[src/rtl/menu_controller_if.sv]
// Button/game inputs and menu datapath controls for menu_controller.
// master = controller side, slave = buttons, game FSM and menu datapath side.
interface menu_controller_if #(
  parameter int N_SR = 5
);
  logic            iniciar;
  logic            confirma;
  logic            volta;
  logic            seta;
  logic            jogo_fim;
  logic            jogo_erro;
  logic [1:0]      menu_sel;
  logic            load_initial;
  logic [N_SR-1:0] shift_en;
  logic            menu_ativo;
  logic            inicia_jogo;
  logic [3:0]      estado;

  modport master (
    input  iniciar, confirma, volta, seta, jogo_fim, jogo_erro,
    output menu_sel, load_initial, shift_en, menu_ativo, inicia_jogo, estado
  );

  modport slave (
    output iniciar, confirma, volta, seta, jogo_fim, jogo_erro,
    input  menu_sel, load_initial, shift_en, menu_ativo, inicia_jogo, estado
  );
endinterface

[src/rtl/menu_controller.sv]
// Menu sequencer: synchronised button edges drive a Moore FSM; a button rise changes state 2 edges later.
// No backpressure; outputs decode only from state. MENU_TIMEOUT_EN adds an inactivity return to IDLE.
module menu_controller #(
  parameter int N_SR           = 5,
  parameter int TIMEOUT_CYCLES = 50000
) (
  input  logic              clock,
  input  logic              reset,
  menu_controller_if.master mif
);

  typedef enum logic [3:0] {
    IDLE       = 4'd0,
    INIT       = 4'd1,
    SEL_MODO   = 4'd2,
    SEL_BPM    = 4'd3,
    SEL_TOM    = 4'd4,
    SEL_MUSICA = 4'd5,
    START      = 4'd6,
    PLAYING    = 4'd7,
    SEL_ERRO   = 4'd8
  } state_t;

  state_t state;
  state_t state_next;

  // Bit order {volta, confirma, iniciar}
  logic [2:0] btn_raw;
  logic [2:0] sync1;
  logic [2:0] sync2;
  logic [2:0] prev;
  logic [2:0] pulse;
  logic       ini_p;
  logic       conf_p;
  logic       vol_p;
  logic       timeout_hit;

  assign btn_raw = {mif.volta, mif.confirma, mif.iniciar};

  always_ff @(posedge clock or negedge reset) begin
    if (!reset) begin
      sync1 <= '0;
      sync2 <= '0;
      prev  <= '0;
    end else begin
      sync1 <= btn_raw;
      sync2 <= sync1;
      prev  <= sync2;
    end
  end

  assign pulse  = sync2 & ~prev;
  assign ini_p  = pulse[0];
  assign conf_p = pulse[1];
  assign vol_p  = pulse[2];

`ifdef MENU_TIMEOUT_EN
  localparam int CW = (TIMEOUT_CYCLES > 1) ? $clog2(TIMEOUT_CYCLES) : 1;
  localparam logic [CW-1:0] CNT_LAST = CW'(TIMEOUT_CYCLES - 1);

  logic [CW-1:0] idle_cnt;
  logic          in_sel;
  logic          activity;

  assign in_sel      = (state inside {SEL_MODO, SEL_BPM, SEL_TOM, SEL_MUSICA, SEL_ERRO});
  assign activity    = (|pulse) | mif.seta;
  // Activity in the terminal-count cycle cancels the timeout
  assign timeout_hit = in_sel && !activity && (idle_cnt == CNT_LAST);

  always_ff @(posedge clock or negedge reset) begin
    if (!reset) begin
      idle_cnt <= '0;
    end else if ((state_next != state) || activity || !in_sel) begin
      idle_cnt <= '0;
    end else begin
      idle_cnt <= idle_cnt + 1'b1;
    end
  end
`else
  assign timeout_hit = 1'b0;
`endif

  always_ff @(posedge clock or negedge reset) begin
    if (!reset) begin
      state <= IDLE;
    end else begin
      state <= state_next;
    end
  end

  // volta beats confirma, jogo_erro beats jogo_fim
  always_comb begin
    state_next = state;
    case (state)
      IDLE:       if (ini_p) state_next = INIT;
      INIT:       state_next = SEL_MODO;
      SEL_MODO:   if (vol_p) state_next = IDLE;       else if (conf_p) state_next = SEL_BPM;
      SEL_BPM:    if (vol_p) state_next = SEL_MODO;   else if (conf_p) state_next = SEL_TOM;
      SEL_TOM:    if (vol_p) state_next = SEL_BPM;    else if (conf_p) state_next = SEL_MUSICA;
      SEL_MUSICA: if (vol_p) state_next = SEL_TOM;    else if (conf_p) state_next = START;
      START:      state_next = PLAYING;
      PLAYING:    if (mif.jogo_erro) state_next = SEL_ERRO; else if (mif.jogo_fim) state_next = IDLE;
      SEL_ERRO:   if (vol_p) state_next = IDLE;       else if (conf_p) state_next = START;
      default:    state_next = IDLE;
    endcase
    if (timeout_hit) begin
      state_next = IDLE;
    end
  end

  always_comb begin
    mif.menu_sel     = 2'd0;
    mif.load_initial = 1'b0;
    mif.shift_en     = '0;
    mif.menu_ativo   = 1'b0;
    mif.inicia_jogo  = 1'b0;
    case (state)
      INIT: begin
        mif.load_initial = 1'b1;
        mif.menu_ativo   = 1'b1;
      end
      SEL_MODO: begin
        mif.shift_en[0] = 1'b1;
        mif.menu_ativo  = 1'b1;
      end
      SEL_BPM: begin
        mif.menu_sel    = 2'd1;
        mif.shift_en[1] = 1'b1;
        mif.menu_ativo  = 1'b1;
      end
      SEL_TOM: begin
        mif.menu_sel    = 2'd2;
        mif.shift_en[2] = 1'b1;
        mif.menu_ativo  = 1'b1;
      end
      SEL_MUSICA: begin
        mif.menu_sel    = 2'd3;
        mif.shift_en[3] = 1'b1;
        mif.menu_ativo  = 1'b1;
      end
      START: begin
        mif.menu_sel    = 2'd3;
        mif.menu_ativo  = 1'b1;
        mif.inicia_jogo = 1'b1;
      end
      PLAYING: begin
        mif.menu_sel = 2'd3;
      end
      SEL_ERRO: begin
        mif.menu_sel    = 2'd3;
        mif.shift_en[4] = 1'b1;
        mif.menu_ativo  = 1'b1;
      end
      default: ;
    endcase
  end

  assign mif.estado = state;

endmodule

[src/flat_wrapper.sv]
// flat-port wrapper written by rule: the top's interface ports become plain ports
module menu_controller_flat 
#(
  parameter int N_SR           = 5,
  parameter int TIMEOUT_CYCLES = 50000
)
  (clock, reset, mif_iniciar, mif_confirma, mif_volta, mif_seta, mif_jogo_fim, mif_jogo_erro, mif_menu_sel, mif_load_initial, mif_shift_en, mif_menu_ativo, mif_inicia_jogo, mif_estado);
  menu_controller_if #(.N_SR(N_SR)) mif_i ();
  input  logic clock;
  input  logic reset;
  input wire logic [$bits(mif_i.iniciar)-1:0] mif_iniciar;
  input wire logic [$bits(mif_i.confirma)-1:0] mif_confirma;
  input wire logic [$bits(mif_i.volta)-1:0] mif_volta;
  input wire logic [$bits(mif_i.seta)-1:0] mif_seta;
  input wire logic [$bits(mif_i.jogo_fim)-1:0] mif_jogo_fim;
  input wire logic [$bits(mif_i.jogo_erro)-1:0] mif_jogo_erro;
  output wire logic [$bits(mif_i.menu_sel)-1:0] mif_menu_sel;
  output wire logic [$bits(mif_i.load_initial)-1:0] mif_load_initial;
  output wire logic [$bits(mif_i.shift_en)-1:0] mif_shift_en;
  output wire logic [$bits(mif_i.menu_ativo)-1:0] mif_menu_ativo;
  output wire logic [$bits(mif_i.inicia_jogo)-1:0] mif_inicia_jogo;
  output wire logic [$bits(mif_i.estado)-1:0] mif_estado;
  assign mif_i.iniciar = mif_iniciar;
  assign mif_i.confirma = mif_confirma;
  assign mif_i.volta = mif_volta;
  assign mif_i.seta = mif_seta;
  assign mif_i.jogo_fim = mif_jogo_fim;
  assign mif_i.jogo_erro = mif_jogo_erro;
  assign mif_menu_sel = mif_i.menu_sel;
  assign mif_load_initial = mif_i.load_initial;
  assign mif_shift_en = mif_i.shift_en;
  assign mif_menu_ativo = mif_i.menu_ativo;
  assign mif_inicia_jogo = mif_i.inicia_jogo;
  assign mif_estado = mif_i.estado;
  menu_controller #(.N_SR(N_SR), .TIMEOUT_CYCLES(TIMEOUT_CYCLES)) u_core (.clock(clock), .reset(reset), .mif(mif_i));
endmodule
[config.mk]
export PLATFORM = ihp-sg13g2
export DESIGN_NAME = menu_controller_flat
export DESIGN_NICKNAME = d
export VERILOG_FILES = /design/src/rtl/menu_controller_if.sv /design/src/rtl/menu_controller.sv /design/src/flat_wrapper.sv
export SDC_FILE = /design/constraint.sdc
export NUM_CORES = 1
export LEC_CHECK = 0
export BUFFER_PORTS_ARGS = -buffer_cell sg13g2_buf_2
export CORE_MARGIN = 24
export CORE_UTILIZATION = 29
export DETAILED_ROUTE_END_ITERATION = 10
export MAX_ROUTING_LAYER = Metal4
export PLACE_DENSITY = 0.45
export SYNTH_ARGS = -nofsm -noshare
export SYNTH_HDL_FRONTEND = slang
export SYNTH_SLANG_ARGS = --single-unit
[constraint.sdc]
create_clock -name clock -period 1.18 [get_ports clock]
set_input_delay 0.118 -clock clock [delete_from_list [all_inputs] [get_ports clock]]
set_output_delay 0.118 -clock clock [all_outputs]
set_load 0.03 [all_outputs]
# After elaboration in Yosys (flattened, before gate mapping)
# Index checks and enable logic that the tools add are counted.
word_totals:
  out_inout_bits: 14
  reg_bits: 13
classes:
  muxes: 22
  n_eq_ne: 13
  bitwise_logic: 2
  n_reduce_logical: 4
op_table:
  columns: ["op", "n"]
  rows:
  - ["two-way mux 4 bit", 12]
  - ["one-hot mux 4 bit (9 select lines)", 1]
  - ["== test 4 x 3 -> 1 bit, second input constant", 4]
  - ["!= test 3 x 1 -> 1 bit, second input constant", 3]
  - ["== test 4 x 2 -> 1 bit, second input constant", 2]
  - ["two-way mux 1 bit", 8]
  - ["OR reduction 7 bit", 1]
  - ["one-hot mux 2 bit (3 select lines)", 1]
  - ["AND reduction 5 bit", 1]
  - ["== test 4 x 1 -> 1 bit, second input constant", 1]
  - ["== test 4 bit, second input constant", 1]
  - ["logical NOT 4 bit", 1]
  - ["OR reduction 4 bit", 1]
  - ["bitwise AND 3 bit", 1]
  - ["!= test 3 bit, second input constant", 1]
  - ["NOT 3 bit", 1]
  - ["!= test 2 x 1 -> 1 bit, second input constant", 1]

# Longest topological paths before layout
# Gate-level depths: netlist of the first run.
depth:
  word_depth: 5
  ltp_mapped: 7
  ltp_nobuf: 6

# Worst setup path before layout of the first run
# No wires, ideal clock.
synth_path:
  path_type: "register -> register"
  from: "reg u_core.state[1] (netlist: u_core.mif.estado[1])"
  to: "reg u_core.state[2] (netlist: u_core.mif.estado[2])"
  slack_ps: -89
  path_buffers: 1
  arrival_time_ps: 1143
  period_less_slack_ps: 1269
  path_stages_with_launch: 7
  setup_ps: 126
  required_ps: 1054
  path_cell_list: "dfrbpq_1 buf_2 nand2_1 nor3_1 a21o_1 nand3_1 o21ai_1"
synth_between:
  elab_chain_cells: 3
  word_cells_on_any_way: 16
  classes_between: "13 x eq/ne; 1 x mux; 2 x reduce/logical"
synth_lines:
  columns: ["element", "line", "rtl"]
  rows:
  - ["from (decl)", "menu_controller.sv:24", "state_t state;"]
  - ["from (signal assigned)", "menu_controller.sv:87", "state <= state_next;"]
  - ["== test 4 x 3 -> 1 bit (tied with other cells)", "menu_controller.sv:94", "case (state)"]
  - ["!= test 3 x 1 -> 1 bit (no source line) (tied with other cells)", null, null]
  - ["AND reduction 5 bit (no source line)", null, null]
# Parallel ways exist; a longest one is shown, timed or not.
# A chain may end at the register's enable or synchronous reset.

# Worst setup path in the final report of the first run
layout_path:
  from: "reg u_core.state[0] (netlist: u_core.mif.estado[0])"
  to: "reg u_core.state[1] (netlist: u_core.mif.estado[1])"
# Same word-level chain as after synthesis.

==> impl_metrics.py, run 1 <==
metrics = {
    "synth": {
        "syn_nets": 82,
        "synth_seq_cells": 13,
        "synth_top_cell_area_share_pct": 50.5,
        "yosys.area_share.simple_pct": 24.2,
        "ys_top_cells_by_area": "dfrbpq_1 51%, o21ai_1 5.8%, buf_16 3.6%",
        "synth_mux_area_share_pct": 4.46,
        "synth_xor_area_share_pct": 0,
        "post-synth-top-area-cell": "dfrbpq_1",
        "synth_comb_area_leader": "simple AND/OR/NAND/NOR gates",
        "yosys_warnings": 1,
        "synth_compound_area_share_pct": 13.1,
        "synth_cells": 74,
        "synth_cell_types": 25,
        "syn_avg_cell_area_um2": 17.0,
        "ys_seq_area_share_pct": 50.5,
        "syn_area_um2": 1260,
    },
    "placed_design": {
        "place_ws_ps": 46.1,
        "dp_hpwl_um": 2070,
        "gp_congestion": 0.604,
        "port_buffers": 20,
    },
    "sta": {
        "skew_ps": 1.51,
        "finalSetupViolations": 0,
        "drv_fanout": 0,
        "slew_violations": 0,
        "min_period_ps": 1110,
        "fin_ws_ps": 70.4,
        "hold_viol": 0,
        "worstMarginPinSlew_ps": 359,
        "fmax_ghz": 0.901,
        "period_share_pct": 94.0,
        "rsz0062_at_grt": "yes",
        "relSlewSlack_pct": 85.7,
    },
    "grt": {
        "antenna_found_initial": 0,
        "grt_overflow_total": 0,
        "grt_max_degree": 9,
        "grt_pass1_vias": 639,
        "grt_pass1_wl_um": 3940,
        "grt_usage_pct": 3.90,
    },
    "floorplan": {
        "die_area_um2": 13000,
        "die_w_um": 114,
        "start_util_pct": 31.7,
        "tapCellCount": 0,
        "core_um2": 3980,
        "die_h_um": 114,
        "row_count": 16,
        "ioPinCount": 22,
    },
    "worst_setup_path": {
        "critPathKind": "flop to flop",
        "crit_required_ps": 1230,
        "critical_path.cell_chain": "nor2_2 > mux2_1 > a221oi_1 > mux2_2",
        "cpMaxStageDelayCell": "a221oi_1",
        "start_kind": "flop",
        "startpoint": "u_core.mif.estado[0]",
        "critPathBufInv": 0,
        "slowest_delay_ps": 330,
        "crit-reg2reg-launch": "u_core.mif.estado[0]",
        "crit_family": "multiplexers",
        "arrival_ps": 1160,
        "critPathMaxFanout": 5,
        "cp-end-kind": "flop",
    },
    "cells_and_area": {
        "insertedDiodeCount": 0,
        "drive_gt1_share_pct": 33.6,
        "final_cell_mix": "26 x buf_2, 13 x buf_1, 8 x o21ai_1",
        "final_common_cell": "buf_2",
        "nets": 119,
        "area_growth_pct": 22.3,
    },
    "route": {
        "wl_per_cell_um": 24.4,
        "num_vias": 645,
        "vias_per_cell": 5.86,
        "drtIter0Drc": 50,
        "first_pass_iters": 4,
        "wl_um": 2680,
        "drc_errors": 0,
        "antenna_left": 0,
    },
    "cts": {
        "clk_pin_slew_worst_paths_ps": 70,
        "cts_max_level": 1,
        "cts_num_sinks": 13,
        "cts_buffers": 3,
        "hold_buffers": 0,
        "clock_path_buffers": 2,
        "cts_tree": "done",
        "insertion_delay_ps": 160,
        "root_buffer": "buf_2",
    },
    "worst_hold_path": {
        "hold_start": "mif_volta",
        "hp-class": "input port to flop",
    },
    "pwr": {
        "power_mw": 1.73,
        "peakVddDrop_uv": 6640,
        "p_leak_nw": 156,
        "powerDensity_nw_per_um2": 1120,
    },
    "job": {
        "cap_violations": 0,
    },
    "status": {
        "status": "finished, final reports clean",
    },
}
-- final timing paths --
check                                             to  slack [ps]  cells after the start
worst max-delay path            u_core.mif.estado[1]          70                      4
worst min-delay path                 u_core.sync1[2]          30                      1
worst max register to register  u_core.mif.estado[1]          70                      4
worst min register to register       u_core.sync2[2]         200                      0
max in group asynchronous             u_core.prev[1]         740                      2
min in group asynchronous            u_core.sync1[0]         170                      1
-- logic make-up (layout without fill, tap and decap cells) --
logic type,count (synthesis),count (layout)
multiplexers,3,3
flip-flops,13,13
AND/OR/NAND/NOR,34,34
AO/OA/AOI/OAI,16,16
buffers and inverters,8,44
-- power breakdown --
group	internal, mW	switching, mW
Clock	0.0535	0.0806
Sequential	0.684	0.0516
Combinational	0.356	0.505
Total	1.09	0.637
-- synth_stat cells, drive strengths merged --
master,instances
a21oi,3
nand4,1
dfrbpq,13
o21ai,8
buf,4
nand2b,5
inv,4
nor3,4
a221oi,2
a21o,2
mux2,3
and2,2
nand2,6
nor2,3
nor4,2
or2,2
a22oi,1
nor2b,5
nand3,4
-- layer usage --
layer	part of all wire, %	up-vias	routed length, µm	GRT usage [%]
Metal1	-	336	-	-
Metal2	51	295	1360	6.64
Metal3	46	14	1240	4.79
Metal4	2.8	0	75	0
Metal5	0	-	0	-
-- area by class of cell --
class                           count  area, µm²
Clock buffer                        3       27.2
Clock inverter                      1       5.44
Fill cell                         270       2430
Inverter                            4       21.8
Multi-Input combinational cell     53        537
Sequential cell                    13        648
Timing Repair Buffer               36        303
-- repair_timing --
item                                    in CTS  in global routing
gates cloned                                 0                  0
pin swaps                                    0                  1
endpoints found under the setup margin       1                  9
setup buffers                                0                  5
gates resized for setup                      2                  7
-- state kept, by name, indices dropped and copies added (netlist names) --
register           count
u_core.mif.estado      4
u_core.prev            3
u_core.sync1           3
u_core.sync2           3
-- stage by stage --
step	instances	TNS (ps)	utilization [%]	instance area, µm²	hold slack (ps)
2_1_floorplan	74	0	-	1270	150
3_3_place_gp	101	0	36.6	1460	186
3_5_place_dp	101	0	36.6	1460	184
4_1_cts	105	0	37.5	1490	19.1
5_1_grt	110	-54.2	38.8	1540	3.88
6_report	110	0	38.8	1540	30.9
(Power assumes the default switching activity.)
==> run 2: changes to the inputs <==
--- a/config.mk
+++ b/config.mk
@@ -6,11 +6,12 @@
 export NUM_CORES = 1
 export LEC_CHECK = 0
 export BUFFER_PORTS_ARGS = -buffer_cell sg13g2_buf_2
-export CORE_MARGIN = 24
-export CORE_UTILIZATION = 29
+export CORE_AREA = 24 24 87 90
+export CTS_BUF_LIST = sg13g2_buf_8
 export DETAILED_ROUTE_END_ITERATION = 10
+export DIE_AREA = 0 0 111 114
 export MAX_ROUTING_LAYER = Metal4
-export PLACE_DENSITY = 0.45
+export PLACE_DENSITY = 0.5
 export SYNTH_ARGS = -nofsm -noshare
 export SYNTH_HDL_FRONTEND = slang
 export SYNTH_SLANG_ARGS = --single-unit
==> impl_metrics.py, run 2 (synthesis results as in run 1) <==
metrics = {
    "status": {
        "status": "finished, final reports clean",
    },
    "cts": {
        "cts_tree": "done",
        "root_buffer": "buf_8",
        "insertion_delay_ps": 130,
        "hold_buffers": 0,
        "clock_path_buffers": 2,
        "clk_pin_slew_worst_paths_ps": 30,
        "cts_max_level": 1,
        "cts_num_sinks": 13,
        "cts_buffers": 3,
    },
    "grt": {
        "grt_use_metal3_pct": 5.29,
        "busiest_layer": "Metal2",
        "grt_pass1_vias": 672,
        "gr-usage-metal2_pct": 6.67,
        "grt_usage_pct": 4.12,
        "grt_pass1_wl_um": 4120,
        "antenna_found_initial": 0,
        "grt_overflow_total": 0,
        "gr-usage-metal4_pct": 0,
        "grt_max_degree": 9,
    },
    "route": {
        "num_vias": 619,
        "wl_per_cell_um": 24.3,
        "vias_per_cell": 5.90,
        "antenna_left": 0,
        "drtIter0Drc": 62,
        "wl_um": 2550,
        "drc_errors": 0,
        "first_pass_iters": 4,
    },
    "sta": {
        "hold_viol": 0,
        "relSlewSlack_pct": 90.8,
        "fmax_ghz": 0.920,
        "finalSetupTns_ps": 0,
        "rsz0062_at_grt": "no",
        "period_share_pct": 92.1,
        "skew_ps": 2.23,
        "drv_fanout": 0,
        "worstMarginPinSlew_ps": 231,
        "slew_violations": 0,
        "finalSetupViolations": 0,
        "min_period_ps": 1090,
    },
    "worst_setup_path": {
        "crit_required_ps": 1060,
        "cpMaxStageDelayCell": "dfrbpq_1",
        "crit_family": "buffers and inverters",
        "critPathKind": "flop to output port",
        "regToRegSetupSlack_ps": 110,
        "arrival_ps": 970,
        "critical_path.cell_chain": "buf_2 > and2_1 > or2_1 > a221oi_1 > buf_2",
        "r2r_cells": 5,
        "crit-reg2reg-launch": "u_core.mif.estado[1]",
        "start_kind": "flop",
        "crit_top_cell": "buf_2",
        "critPathBufInv": 2,
        "slowest_delay_ps": 220,
        "timing.rr.end": "u_core.mif.estado[1]",
        "critPathMaxFanout": 8,
        "cp-end-kind": "output port",
    },
    "cells_and_area": {
        "insertedDiodeCount": 0,
        "multiInputGateArea_um2": 533,
        "nFillCells": 254,
        "largest_reg_flops": 4,
        "final_common_cell": "buf_2",
        "drive_gt1_share_pct": 28.6,
        "area_growth_pct": 21.7,
        "nets": 114,
        "regArea_um2": 639,
        "final_cell_mix": "22 x buf_2, 12 x dfrbpq_1, 9 x buf_1",
    },
    "worst_hold_path": {
        "hold_start": "mif_volta",
        "hold_path_end": "u_core.sync1[2]",
        "holdPathStages": 1,
        "hp-class": "input port to flop",
    },
    "floorplan": {
        "start_util_pct": 33.2,
        "core_um2": 3800,
        "row_count": 16,
        "die_h_um": 114,
        "ioPinCount": 22,
        "tapCellCount": 0,
        "die_area_um2": 12700,
        "die_w_um": 111,
    },
    "pwr": {
        "p_switching_mw": 0.639,
        "p_int_mw": 1.21,
        "power_mw": 1.84,
        "peakVddDrop_uv": 7070,
        "p_leak_nw": 147,
        "clockPowerShare_pct": 15.9,
        "powerDensity_nw_per_um2": 1200,
        "sw_frac_of_total_pct": 34.6,
        "combPwrFrac_pct": 44.5,
        "seq_power_share_pct": 39.6,
    },
    "placed_design": {
        "port_buffers": 20,
        "dp_hpwl_um": 2070,
        "gp_congestion": 0.668,
    },
    "job": {
        "cap_violations": 0,
    },
}
==> run 2: changes by cell type in the layout (fill, tap and decap cells not counted) <==
cell      previous run  this run
buf_1               13         9
buf_2               26        22
buf_8                0         3
dfrbpq_1             7        12
dfrbpq_2             6         1
nor2b_1              3         4
nor2b_2              2         1
==> run 2: layout make-up <==
type,count,share of cell area [%]
clock inverter,1,0.355
clock buffer,3,4.61
multi-input combinational,53,34.8
timing repair buffer,31,17.3
inverter,4,1.42
sequential,13,41.6
==> run 2: worst max path at each step <==
stage,start,endpoint,slack [ps],depth (start not counted)
3_3_place_gp,u_core.mif.estado[1],u_core.mif.estado[2],60,5
2_1_floorplan,u_core.mif.estado[0],u_core.mif.estado[1],60,5
4_1_cts,u_core.mif.estado[1],mif_menu_ativo,40,5
5_1_grt,u_core.mif.estado[0],mif_shift_en[0],0.9,5
6_report,u_core.mif.estado[1],mif_menu_ativo,90,5
3_5_place_dp,u_core.mif.estado[1],u_core.mif.estado[2],60,5
==> run 2: timing repair <==
item                       in CTS  in global routing
setup buffers                   0                  2
setup endpoints to repair       0                  5
resized for setup               0                  1
==> run 2: power groups by stage <==
stage	registers (mW)	logic [mW]	clock network, mW
5_1_grt	0.741	0.905	0.310
4_1_cts	0.732	0.802	0.299
3_5_place_dp	0.736	0.799	0
6_report	0.731	0.821	0.292
2_1_floorplan	0.771	0.585	0
3_3_place_gp	0.736	0.797	0
==> run 2: routing by layer <==
| metal | wire length [µm] | up-vias | share of wire, % |
|---|---|---|---|
| Metal1 | - | 328 | - |
| Metal2 | 1170 | 287 | 46 |
| Metal3 | 1360 | 4 | 53 |
| Metal4 | 21 | 0 | 0.82 |
| Metal5 | 0 | - | 0 |
==> run 2: through the flow <==
step                hold slack, ps  std cells  util (%)  worst slack (ps)  instance area [µm²]
floorplan                      150         74         -              58.9                 1270
global placement               185         99      37.9              58.7                 1440
detailed placement             188         99      37.9              55.9                 1440
CTS                           73.7        103      39.9              44.5                 1520
global route                  71.3        105      40.4             0.921                 1530
finish                        77.0        105      40.4              92.6                 1530
